--- config.mk ---
export PLATFORM = asap7
export DESIGN_NAME = rot_shift_seq
export DESIGN_NICKNAME = d
export VERILOG_FILES = /design/src/rtl/rot_shift_seq_pkg.sv /design/src/rtl/rot_shift_seq_shift_step.sv /design/src/rtl/rot_shift_seq.sv
export SDC_FILE = /design/constraint.sdc
export NUM_CORES = 1
export LEC_CHECK = 0
export ABC_AREA = 1
export BUFFER_PORTS_ARGS = -buffer_cell BUFx2_ASAP7_75t_R
export CORE_MARGIN = 1
export CORE_UTILIZATION = 51
export CORNER = TC
export DETAILED_ROUTE_END_ITERATION = 10
export GPL_TIMING_DRIVEN = 1
export PLACE_DENSITY = 0.77
export SYNTH_ARGS = -nofsm -noshare
export SYNTH_HDL_FRONTEND = slang
export SYNTH_SLANG_ARGS = --single-unit
--- constraint.sdc ---
# times in ps, capacitances in fF
create_clock -name clk -period 225 [get_ports clk]
set_clock_uncertainty 10 [all_clocks]
set_input_delay 33.75 -clock clk [delete_from_list [all_inputs] [get_ports clk]]
set_output_delay 33.75 -clock clk [all_outputs]
set_load 0.5 [all_outputs]
--- src/rtl/rot_shift_seq_pkg.sv ---
// ---------------------------------------------------------------------------
// rot_shift_seq_pkg
//   Shared definitions for the sequential shift/rotate unit and its one-bit
//   step datapath: operation encodings and FSM state encodings.
// ---------------------------------------------------------------------------
package rot_shift_seq_pkg;

  // 3-bit operation encodings; 5..7 are reserved and behave as ROL.
  localparam logic [2:0] OP_ROL = 3'd0;
  localparam logic [2:0] OP_ROR = 3'd1;
  localparam logic [2:0] OP_SHL = 3'd2;
  localparam logic [2:0] OP_SHR = 3'd3;
  localparam logic [2:0] OP_ASR = 3'd4;

  typedef enum logic [1:0] {
    ST_IDLE = 2'd0,
    ST_RUN  = 2'd1,
    ST_DONE = 2'd2
  } state_t;

endpackage

--- src/rtl/rot_shift_seq_shift_step.sv ---
// ---------------------------------------------------------------------------
// shift_step
//   Combinational single-bit shift/rotate. Shared with the barrel-shift unit,
//   so it carries no state.
// Ports:
//   acc      in   WIDTH  value before the step
//   op       in   3      operation encoding (see rot_shift_seq_pkg)
//   next_acc out  WIDTH  value after one step
//   out_bit  out  1      bit moved out of the word by this step
// ---------------------------------------------------------------------------
module shift_step
  import rot_shift_seq_pkg::*;
#(
  parameter int WIDTH = 8
) (
  input  logic [WIDTH-1:0] acc,
  input  logic [2:0]       op,
  output logic [WIDTH-1:0] next_acc,
  output logic             out_bit
);

  always_comb begin
    next_acc = {acc[WIDTH-2:0], acc[WIDTH-1]};
    out_bit  = acc[WIDTH-1];
    case (op)
      OP_ROR: begin
        next_acc = {acc[0], acc[WIDTH-1:1]};
        out_bit  = acc[0];
      end
      OP_SHL: begin
        next_acc = {acc[WIDTH-2:0], 1'b0};
        out_bit  = acc[WIDTH-1];
      end
      OP_SHR: begin
        next_acc = {1'b0, acc[WIDTH-1:1]};
        out_bit  = acc[0];
      end
      OP_ASR: begin
        next_acc = {acc[WIDTH-1], acc[WIDTH-1:1]};
        out_bit  = acc[0];
      end
      default: begin
        // ROL and the reserved encodings
        next_acc = {acc[WIDTH-2:0], acc[WIDTH-1]};
        out_bit  = acc[WIDTH-1];
      end
    endcase
  end

endmodule

--- src/rtl/rot_shift_seq.sv ---
// ---------------------------------------------------------------------------
// rot_shift_seq
//   Multi-cycle shift/rotate unit moving one bit per clock, with a
//   start/busy/done handshake. Rotate results match rol8/ror8.
// Ports:
//   clk    in   1      rising-edge clock
//   rst    in   1      asynchronous active-high reset
//   start  in   1      request, accepted only in IDLE or DONE
//   op     in   3      0 ROL, 1 ROR, 2 SHL, 3 SHR, 4 ASR, 5-7 as ROL
//   a      in   WIDTH  operand, captured on the accepted start edge
//   shamt  in   SHW    shift count, captured on the accepted start edge
//   busy   out  1      high while stepping
//   done   out  1      one-cycle completion pulse
//   y      out  WIDTH  result, held until the next completion
//   carry  out  1      last bit shifted out (0 for shamt==0)
//   zero   out  1      y == 0, registered with y
// ---------------------------------------------------------------------------
module rot_shift_seq
  import rot_shift_seq_pkg::*;
#(
  parameter int WIDTH = 8,
  parameter int SHW   = 3
) (
  input  logic             clk,
  input  logic             rst,
  input  logic             start,
  input  logic [2:0]       op,
  input  logic [WIDTH-1:0] a,
  input  logic [SHW-1:0]   shamt,
  output logic             busy,
  output logic             done,
  output logic [WIDTH-1:0] y,
  output logic             carry,
  output logic             zero
);

  state_t           state_reg, state_next;
  logic [WIDTH-1:0] acc_reg;
  logic [SHW-1:0]   cnt_reg;
  logic [2:0]       opcode_reg;
  logic [WIDTH-1:0] y_reg;
  logic             carry_reg;
  logic             zero_reg;

  logic [WIDTH-1:0] step_acc;
  logic             step_out;
  logic             accept;

  shift_step #(.WIDTH(WIDTH)) u_step (
    .acc      (acc_reg),
    .op       (opcode_reg),
    .next_acc (step_acc),
    .out_bit  (step_out)
  );

  // start is only honoured outside RUN; a request mid-operation is dropped.
  assign accept = start && (state_reg == ST_IDLE || state_reg == ST_DONE);

  always_ff @(posedge clk or posedge rst) begin
    if (rst) state_reg <= ST_IDLE;
    else     state_reg <= state_next;
  end

  always_comb begin
    state_next = state_reg;
    case (state_reg)
      ST_IDLE: if (start) state_next = ST_RUN;
      ST_RUN:  if (cnt_reg == '0) state_next = ST_DONE;
      ST_DONE: state_next = start ? ST_RUN : ST_IDLE;
      default: state_next = ST_IDLE;
    endcase
  end

  always_ff @(posedge clk or posedge rst) begin
    if (rst) begin
      acc_reg    <= '0;
      cnt_reg    <= '0;
      opcode_reg <= OP_ROL;
      y_reg      <= '0;
      carry_reg  <= 1'b0;
      zero_reg   <= 1'b0;
    end else if (accept) begin
      acc_reg    <= a;
      cnt_reg    <= shamt;
      opcode_reg <= op;
      carry_reg  <= 1'b0;
    end else if (state_reg == ST_RUN) begin
      if (cnt_reg != '0) begin
        acc_reg   <= step_acc;
        carry_reg <= step_out;
        cnt_reg   <= cnt_reg - SHW'(1);
      end else begin
        // y/zero are published only here, so they stay stable through RUN.
        y_reg    <= acc_reg;
        zero_reg <= (acc_reg == '0);
      end
    end
  end

  assign busy  = (state_reg == ST_RUN);
  assign done  = (state_reg == ST_DONE);
  assign y     = y_reg;
  assign carry = carry_reg;
  assign zero  = zero_reg;

endmodule

* Word-level counts from Yosys, hierarchy flattened
Cells that the tools add are included.
** Cells by class
- Equality and inequality tests :: 9
- Reductions and logical operators :: 13
- Mux-type cells :: 15
- Add/sub/neg operators :: 1
- Bitwise gates (word level) :: 2
** Operators by type and width (number)
- case mux 8 bit (4 select lines) :: 1
- two-way mux 8 bit :: 3
- two-way mux 3 bit :: 3
- logical NOT 8 bit :: 1
- equality test 3 x 2 -> 1 bit (second input constant) :: 2
- case mux 2 bit (3 select lines) :: 1
- AND reduction 3 bit :: 2
- two-way mux 1 bit :: 5
- two-way mux 2 bit :: 2
- inequality test 2 bit (second input constant) :: 2
- AND reduction 2 bit :: 2
- nonzero test 2 bit :: 2
- equality test 3 x 1 -> 1 bit (second input constant) :: 1
- equality test 3 bit (second input constant) :: 1
- logical NOT 3 bit :: 1
- nonzero test 3 bit :: 1
- OR reduction 3 bit :: 1
- subtractor 3 x 1 -> 3 bit (second input constant) :: 1
- equality test 2 x 1 -> 1 bit (second input constant) :: 1
- equality test 2 bit (second input constant) :: 1
- logical NOT 2 bit :: 1
- inequality test 2 x 1 -> 1 bit (second input constant) :: 1
- inverter 1 bit :: 2
- logical AND 1 bit :: 1
- logical OR 1 bit :: 1
** Storage, ports and cells
- Logic and storage cells :: 48
- Output and inout bits :: 12
- Input port bits :: 17
- Register bits after elaboration :: 26

* Depth between registers and ports, before layout
Gate-level depths: netlist (run 1).
- Depth in word-level cells :: 6
- Mapped depth :: 8
- Gate-level depth less buffers :: 6

* Modules after synthesis
From an unflattened synthesis (run 1), not the netlist that was laid out.
** Second synthesis, totals
- Cell total of the unflattened synthesis :: 237
- Area, all modules :: 31.026 um2
** By module, submodules not included
- rot_shift_seq :: area each 23.211 um2, sequential area each 9.856 um2, times used 1, cells each 167
- shift_step :: area each 7.815 um2, sequential area each 0.000 um2, times used 1, cells each 70

* Least setup slack after synthesis (run 1)
No wires, ideal clock.
- Kind :: reg2reg
- From :: reg cnt_reg[0]
- To :: reg acc_reg[0]
- Library setup time :: 24.1 ps
- Data required time :: 190.9 ps
- Buffers on the path :: 1
- Stages on the path, launching flop included :: 7
- Data arrival time :: 207.6 ps
- Slack :: -16.7 ps
- Clock period less this slack :: 241.7 ps
- Cell sequence :: DFFASRHQNx1 NAND2x1 NOR2x1 OAI21x1 BUFx3 OAI21x1 OAI21x1
** On the way
- Word-level cells in the longest chain between the ends :: 3
** Ends and longest elaborated chain
- start: declaration :: RTL line rot_shift_seq.sv:39 : logic [SHW-1:0] cnt_reg;
- start signal: assignment :: RTL line rot_shift_seq.sv:84 : cnt_reg <= shamt;
- start signal: assignment :: RTL line rot_shift_seq.sv:91 : cnt_reg <= cnt_reg - SHW'(1);
- nonzero test 3 bit :: RTL line rot_shift_seq.sv:88 : if (cnt_reg != '0) begin
- nonzero test 2 bit (no source line)
- AND reduction 2 bit (no source line)
- end signal: assignment :: RTL line rot_shift_seq.sv:89 : acc_reg <= step_acc;
- end: declaration :: RTL line rot_shift_seq.sv:38 : logic [WIDTH-1:0] acc_reg;
No other way between the ends.
A chain may end at the register's enable or synchronous reset.

* Worst setup path in the final report (run 1)
- From :: reg state_reg[0]
- To :: reg acc_reg[5]
** On the way
- Word-level cells in the longest chain between the ends :: 5
- Elaborated cells between the ends (all ways) :: 9
- Classes of those cells :: eq/ne (2); mux (1); reduce/logical (6)
** Ends and longest elaborated chain
- start: declaration :: RTL line rot_shift_seq.sv:37 : state_t state_reg, state_next;
- start signal: assignment :: RTL line rot_shift_seq.sv:61 : else state_reg <= state_next;
- equality test 2 bit or logical NOT 2 bit (tied branches) :: RTL line rot_shift_seq.sv:57 : assign accept = start && (state_reg == ST_IDLE || state_reg == ST_DONE);
- logical OR 1 bit :: RTL line rot_shift_seq.sv:57
- logical AND 1 bit :: RTL line rot_shift_seq.sv:57
- nonzero test 2 bit (no source line)
- AND reduction 2 bit (no source line)
Several ways; a longest one is shown, not always the timed one.

==> results of run 1 <==
==> synthesized netlist by cell type <==
cell type | instances | area (um2)
TIEHIx1 | 1 | 0.04374
AOI21x1 | 12 | 1.400
NAND2x2 | 3 | 0.4374
AND3x1 | 5 | 0.4374
BUFx3 | 3 | 0.2624
AND4x1 | 2 | 0.2041
NOR2x1 | 18 | 1.575
AO21x2 | 2 | 0.2041
DFFASRHQNx1 | 26 | 9.856
AND2x2 | 5 | 0.4374
OA211x2 | 1 | 0.1166
AO21x1 | 14 | 1.225
OAI21x1 | 32 | 3.732
NAND3x1 | 1 | 0.1604
XNOR2x2 | 1 | 0.1604
NAND2x1 | 8 | 0.6998
INVx1 | 21 | 0.9185
OR2x2 | 6 | 0.5249
INVx4 | 2 | 0.1750
OA21x2 | 2 | 0.2041
BUFx2 | 2 | 0.1458
BUFx6f | 2 | 0.2916
==> cells by family (layout without fill, tap and decap cells) <==
kind of cell           count (synthesis)  count (layout)  synth area share [%]
AO/OA/AOI/OAI                         63              63                 29.65
AND/OR/NAND/NOR                       48              48                 19.28
XOR/XNOR                               1               1                0.6910
flip-flops                            26              26                 42.46
other                                  1              26                0.1884
buffers and inverters                 30             102                 7.726
==> report_power, final <==
| group | switching [mW] | total, mW | internal, mW | leakage, nW |
|---|---|---|---|---|
| logic | 0.386 | 0.725 | 0.338 | 18.4 |
| registers | 0.0484 | 0.275 | 0.227 | 4.40 |
| clock network | 0.0439 | 0.0598 | 0.0159 | 0.281 |
==> cells in the final DEF, fill, tap and decap left out, types with 2 or more instances in the layout <==
cell and instances:
BUFx2 46, OAI21x1 32, DFFASRHQNx1 26, TIEHIx1 26
BUFx3 23, INVx1 18, AO21x1 14, AOI21x1 12
NOR2x2 9, NOR2x1 9, NAND2x1 8, BUFx6f 8
OR2x2 6, AND3x1 5, AND2x2 5, NAND2x2 3
INVx4 2, AO21x2 2, INVx2 2, OA21x2 2
AND4x1 2, INVx3 2
==> metal layers <==
| layer | GRT usage (%) | vias to the layer above |
|---|---|---|
| M1 | - | 717 |
| M2 | 17.82 | 990 |
| M3 | 16.29 | 98 |
| M4 | 1.877 | 19 |
| M5 | 3.030 | 0 |
| M6 | 0 | 0 |
| M7 | 0 | - |
==> layout make-up <==
class | instances | area [um2]
clock buffer | 3 | 0.2187
clock inverter | 1 | 0.07290
fill | 225 | 11.08
inverter | 23 | 1.152
multi-input combinational | 112 | 12.04
sequential | 26 | 9.856
tap | 48 | 1.400
tie | 26 | 1.137
timing repair buffer | 75 | 6.430
==> worst max path at each step <==
stage               depth (start not counted)          from         end
global route                                4  state_reg[0]        busy
floorplan                                   6    cnt_reg[0]        y[4]
finish                                      6  state_reg[0]  acc_reg[5]
CTS                                         6  state_reg[0]  acc_reg[5]
global placement                            6  state_reg[0]  acc_reg[4]
detailed placement                          6    cnt_reg[1]  acc_reg[5]
==> metrics by stage <==
| step | setup WS, ps | total power, mW | TNS [ps] | instance area (um2) | hold WS [ps] |
|---|---|---|---|---|---|
| 2_1_floorplan | -12.78 | 0.7910 | -158.4 | 24.57 | 31.60 |
| 3_3_place_gp | -3.119 | 0.9376 | -16.55 | 29.87 | 48.74 |
| 3_5_place_dp | -11.88 | 0.9516 | -71.65 | 29.87 | 49.42 |
| 4_1_cts | -14.53 | 1.039 | -164.3 | 31.54 | 0.3006 |
| 5_1_grt | -21.42 | 1.104 | -311.0 | 32.31 | 0.1061 |
| 6_report | -15.15 | 1.060 | -189.7 | 32.31 | 1.794 |
==> timing repair <==
action	in CTS	in global routing
hold buffers	12	4
pin swaps	0	2
setup buffers	3	1
gates resized for setup	4	8
gates cloned	1	0
hold endpoints to repair	37	4
endpoints found under the setup margin	17	22
==> tightest hold or removal path, cell delays in order <==
cell and delay [ps]:
BUFx2 15, BUFx2 19, OAI21x1 12, OAI21x1 9
==> reports/results.txt, run 1 <==
Top layer reached by signal wires - M5
Ports - 29
RR Endpoint - acc_reg[5]
Total iterations of the first detailed-routing run - 3
Ant diodes - 0
Layout Utilization - 74.46%
Final wirelength - 457 um
Crit path required time - 250 ps
Outcome - finished with violations
Vias - 1,824
CTS Sinks - 26
Synth Register Bits - 26
Num CTS Buffers - 3
GP Congestion - 0.5020
Failing checks - setup timing
Max-slew violation count - 0
Worst slew margin - 75.19%
Hold depth - 4
Grt ovf - 0
WL/cell - 1.455 um
Die Width - 8.746 um
Cells after synthesis - 169
Hold Path Origin - a[3]
R2R Setup Slk - -15 ps
Register area share after synthesis - 42.46%
Max FO, Critical Path - 14
Syn Area/Cell - 0.1373 um2
Share of cells above drive strength 1 - 42.48%
Critical Path AT - 265 ps
Clock Path Buffers - 2
CTS tree - done
CP max-delay cell - DFFASRHQNx1
# setup viols final - 20
Final nets - 284
Vias in the first global route - 1,778
Vias per inst - 5.809
PortBufs - 28
Row cnt - 24
DRC Markers - 0
Slew @ Worst Pin - 79.40 ps
Clock slew at reported path FFs - 47 ps
Synthesized area - 23.21 um2
Critical path capture point type - register
Kind of critical path - register to register
Die Height - 8.746 um
Yosys warning total - 1
Largest net degree at the start of global routing - 27
RSZ-0062 raised after global routing - yes
Final HPWL DP - 356.7 um
Clock tree root buffer cell - BUFx2
CP top delay family - flip-flops
Routed Antenna Nets - 0
Worst Hold Path EP - acc_reg[3]
Die ar. - 76.49 um2
Global Route Usage Sum - 8.005%
Fmax - 4.164 GHz
H-tree levels - 1
Worst path cell trace - BUFx6f, NAND2x2, OAI21x1, BUFx6f, OR2x2, OAI21x1
Fin cells - 314
Core Footprint - 43.39 um2
Starting DRT DRC Count - 18
Slowest stage delay, CP - 84 ps
Initial Util - 53.49%
Fin crit share - 106.7%
Placed Cells - 289
Post-synth cell types - 22
Min-Delay Path Class - primary input to register
VDD IR max - 0.007153 V
Pleak - 23.07 nW
Clock latency on the worst-skew pair - 52 ps
Area Growth Syn to Fin - 39.20%
CP Buf/Inv Count - 2
Final worst setup slack - -15.15 ps
Wl on M2 - 165 um
Final hold violation count - 0
Max cap viols - 0
R2r worst-path depth - 6
WL M4 - 43 um
Tmin final - 240.2 ps
CP Launch Type - register
RR Startpoint - state_reg[0]
Routed length on M3 - 228 um
First-pass GRT wire length - 794 um
Pwr Density - 32,800 nW/um2
Note: power is estimated with default switching activity, not from simulation.
==> run 2, diff against run 1 <==
--- a/config.mk
+++ b/config.mk
@@ -8,11 +8,13 @@
 export ABC_AREA = 1
 export BUFFER_PORTS_ARGS = -buffer_cell BUFx2_ASAP7_75t_R
 export CORE_MARGIN = 1
-export CORE_UTILIZATION = 51
+export CORE_UTILIZATION = 53
 export CORNER = TC
 export DETAILED_ROUTE_END_ITERATION = 10
 export GPL_TIMING_DRIVEN = 1
-export PLACE_DENSITY = 0.77
+export PLACE_DENSITY = 0.78
 export SYNTH_ARGS = -nofsm -noshare
 export SYNTH_HDL_FRONTEND = slang
+export SYNTH_HIERARCHICAL = 1
+export SYNTH_MINIMUM_KEEP_SIZE = 0
 export SYNTH_SLANG_ARGS = --single-unit
==> run 2 against run 1 <==
  * The run still ends with setup timing unresolved
  * Total power grew 26%
  * Wire length grew 28%
  * Synthesized cell count grew 40%
  * Sequential share of layout area shrank 7.2 points
  * Die area grew 22%
  * Combinational power grew 43%
  * Sequential cell count is the same
  * Clock power is essentially flat
  * Setup slack lost 41 ps
  * Via count grew 23%
  * Largest cell class unchanged
==> reports/results.txt, run 2 <==
Vias per inst - 5.429 (was 5.809)
Max cap viols - 0 (unchanged)
Clock slew at reported path FFs - 49 ps (was 47 ps)
Tmin final - 280.9 ps (was 240.2 ps)
Sw Share - 49.17% (was 45.18%)
Cells after synthesis - 237 (was 169)
Fmax - 3.559 GHz (was 4.164 GHz)
Worst path cell trace - INVx2, INVx6, NOR2x2, BUFx6f, NAND3x1, NAND2x1, NOR2x1, NAND2x1, NAND2x1, OAI21x1, NAND2x2, NAND2x2 (was BUFx6f, NAND2x2, OAI21x1, BUFx6f, OR2x2, OAI21x1)
Pwr Density - 31,640 nW/um2 (was 32,800 nW/um2)
Layout Utilization - 73.61% (was 74.46%)
DRC Markers - 0 (unchanged)
CP Buf/Inv Count - 3 (was 2)
Routed Antenna Nets - 0 (unchanged)
Power share of the sequential group - 17.9% (was 26.0%)
# setup viols final - 13 (was 20)
Sw Pwr - 0.6592 mW (was 0.4788 mW)
Pleak - 32.50 nW (was 23.07 nW)
Final hold violation count - 0 (unchanged)
Max-slew violation count - 0 (unchanged)
Vias in the first global route - 2,202 (was 1,778)
Die Width - 9.651 um (was 8.746 um)
Crit path top cell by count - NAND2x1
Most frequent cells after synthesis - NAND2x1 (53), INVx1 (44), DFFASRHQNx1 (26) (was OAI21x1 (32), DFFASRHQNx1 (26), INVx1 (21))
Starting DRT DRC Count - 37 (was 18)
Clock latency on the worst-skew pair - 53 ps (was 52 ps)
Total iterations of the first detailed-routing run - 3 (unchanged)
CTS tree - done (unchanged)
Synth Register Bits - 26 (unchanged)
Core Footprint - 57.56 um2 (was 43.39 um2)
Comb pwr share - 77.6% (was 68.4%)
Max FO, Critical Path - 5 (was 14)
Syn Area/Cell - 0.1309 um2 (was 0.1373 um2)
Clock tree root buffer cell - BUFx2 (unchanged)
Register area share after synthesis - 31.77% (was 42.46%)
Final worst setup slack - -55.94 ps (was -15.15 ps)
H-tree levels - 1 (unchanged)
Most frequent cell after synthesis - NAND2x1 (was OAI21x1)
Slowest stage delay, CP - 70 ps (was 84 ps)
PortBufs - 28 (unchanged)
Critical Path AT - 309 ps (was 265 ps)
Yosys top cell by area - DFFASRHQNx1 (unchanged)
Ant diodes - 0 (unchanged)
Crit path required time - 253 ps (was 250 ps)
Most common cell after layout, fill and taps aside - NAND2x1 (was BUFx2)
Final wirelength - 584 um (was 457 um)
Ports - 29 (unchanged)
Clock share of power - 4.5% (was 5.6%)
Post-synth cell types - 26 (was 22)
Fin crit share - 124.9% (was 106.7%)
Tightest hold margin - 1.066 ps (was 1.794 ps)
Post-synth ARST share - 100.0% (unchanged)
Clock Path Buffers - 2 (unchanged)
Die Height - 9.651 um (was 8.746 um)
Most frequent cells in the layout - NAND2x1 (52), BUFx3 (44), BUFx2 (42) (was BUFx2 (46), OAI21x1 (32), DFFASRHQNx1 (26), TIEHIx1 (26), BUFx3 (23))
GP Congestion - 0.5278 (was 0.5020)
Die ar. - 93.14 um2 (was 76.49 um2)
VDD IR max - 0.006805 V (was 0.007153 V)
CP top delay family - simple AND/OR/NAND/NOR gates (was flip-flops)
Final nets - 375 (was 284)
Final HPWL DP - 451.3 um (was 356.7 um)
Min-Delay Path Class - primary input to register (unchanged)
RSZ-0062 raised after global routing - yes (unchanged)
Post-synth top area share - 31.77% (was 42.46%)
WL/cell - 1.414 um (was 1.455 um)
Area Growth Syn to Fin - 36.56% (was 39.20%)
Initial Util - 53.90% (was 53.49%)
Worst slew margin - 74.18% (was 75.19%)
CP max-delay cell - DFFASRHQNx1 (unchanged)
Slew @ Worst Pin - 82.61 ps (was 79.40 ps)
Top_reg_cell synth - DFFASRHQNx1 (unchanged)
Synthesized area - 31.03 um2 (was 23.21 um2)
Kind of critical path - register to register (unchanged)
Ranking of synthesized cells by area - DFFASRHQNx1 (32%), NAND2x1 (15%), NAND3x1 (11%) (was DFFASRHQNx1 (42%), OAI21x1 (16%), NOR2x1 (6.8%))
Vias - 2,242 (was 1,824)
Grt ovf - 0 (unchanged)
Row cnt - 28 (was 24)
Outcome - finished with violations (unchanged)
CTS Sinks - 26 (unchanged)
Failing checks - setup timing (unchanged)
Share of cells above drive strength 1 - 41.46% (was 42.48%)
Largest net degree at the start of global routing - 27 (unchanged)
Internal power - 0.6813 mW (was 0.5810 mW)
Global Route Usage Sum - 8.588% (was 8.005%)
First-pass GRT wire length - 996 um (was 794 um)
CP Launch Type - register (unchanged)
Yosys warning total - 33 (was 1)
Critical path capture point type - register (unchanged)
Num CTS Buffers - 3 (unchanged)
run 2: cell count changes in the layout (fill, tap and decap cells not counted), sizes merged, moves of 4 or more:
| cell | delta |
|---|---|
| OR2 | -6 |
| NAND3 | +21 |
| AO21 | -12 |
| INV | +26 |
| BUF | +24 |
| NOR2 | -5 |
| OAI21 | -11 |
| NAND2 | +62 |
| AOI21 | -4 |
run 2: metal layers:
metal | wire, um | vias up | share of wire [%] | GRT usage (%)
M1 | - | 933 | - | -
M2 | 215 | 1199 | 37 | 18.66
M3 | 312 | 92 | 53 | 18.85
M4 | 39 | 18 | 6.7 | 1.587
M5 | 17 | 0 | 2.9 | 2.318
M6 | 0 | 0 | 0 | 0
M7 | 0 | - | 0 | 0
run 2: cell families (layout without fill, tap and decap cells):
kind of cell    after synthesis  after routing  share of synthesized area, %
compound gates               35             35                         13.30
flops                        26             26                         31.77
xor+xnor                      1              1                        0.5169
buf+inv                      57            152                         10.76
simple gates                117            117                         43.52
other cells                   1             26                        0.1410
run 2: final cells by class:
type | count | area (um2)
clock buffers | 3 | 0.2187
clock inverters | 1 | 0.07290
fillers | 299 | 15.19
inverters | 49 | 2.391
multi-input cells | 153 | 18.04
flip-flops and latches | 26 | 9.856
well taps | 56 | 1.633
tie cells | 26 | 1.137
repair buffers | 99 | 9.025
run 2: final timing paths:
check,slack [ps],startpoint,to,cells after the start
max reg2reg,-56,opcode_reg[0],acc_reg[5],12
max in group asynchronous,165,rst,acc_reg[3],4
min,1,a[4],acc_reg[4],5
max,-56,opcode_reg[0],acc_reg[5],12
min reg2reg,44,carry,carry,1
min in group asynchronous,8,rst,carry,4
run 2: worst register-to-register path: stages (launching register included):
cell and delay (ps):
DFFASRHQNx1 70, INVx2 24, INVx6 12, NOR2x2 19
BUFx6f 27, NAND3x1 12, NAND2x1 16, NOR2x1 13
NAND2x1 15, NAND2x1 13, OAI21x1 12, NAND2x2 13
NAND2x2 10
run 2: metrics by stage:
stage	power, mW	instances	TNS [ps]	cell area (um2)	worst slack (ps)
after global placement	1.199	387	-372.1	39.89	-43.99
after detailed placement	1.211	387	-389.2	39.89	-44.90
after global routing	1.393	413	-584.4	42.37	-63.93
after floorplan	0.9603	262	-438.8	32.24	-52.32
after CTS	1.324	410	-437.8	42.01	-50.91
final	1.341	413	-476.5	42.37	-55.94
run 2: timing repair:
item                                    in CTS  in global routing
cloned                                       1                  1
setup buffers                                7                  1
hold buffers                                11                  1
hold endpoints to repair                    35                  1
resized for setup                            5                  2
endpoints found under the setup margin      17                 21
pin swaps                                   14                  3
run 2: power by group through the flow:
stage	Sequential (mW)	Clock, mW	Combinational, mW
4_1_cts	0.241	0.0612	1.02
3_3_place_gp	0.247	0	0.952
3_5_place_dp	0.249	0	0.962
5_1_grt	0.244	0.0644	1.08
6_report	0.240	0.0601	1.04
2_1_floorplan	0.252	0	0.709
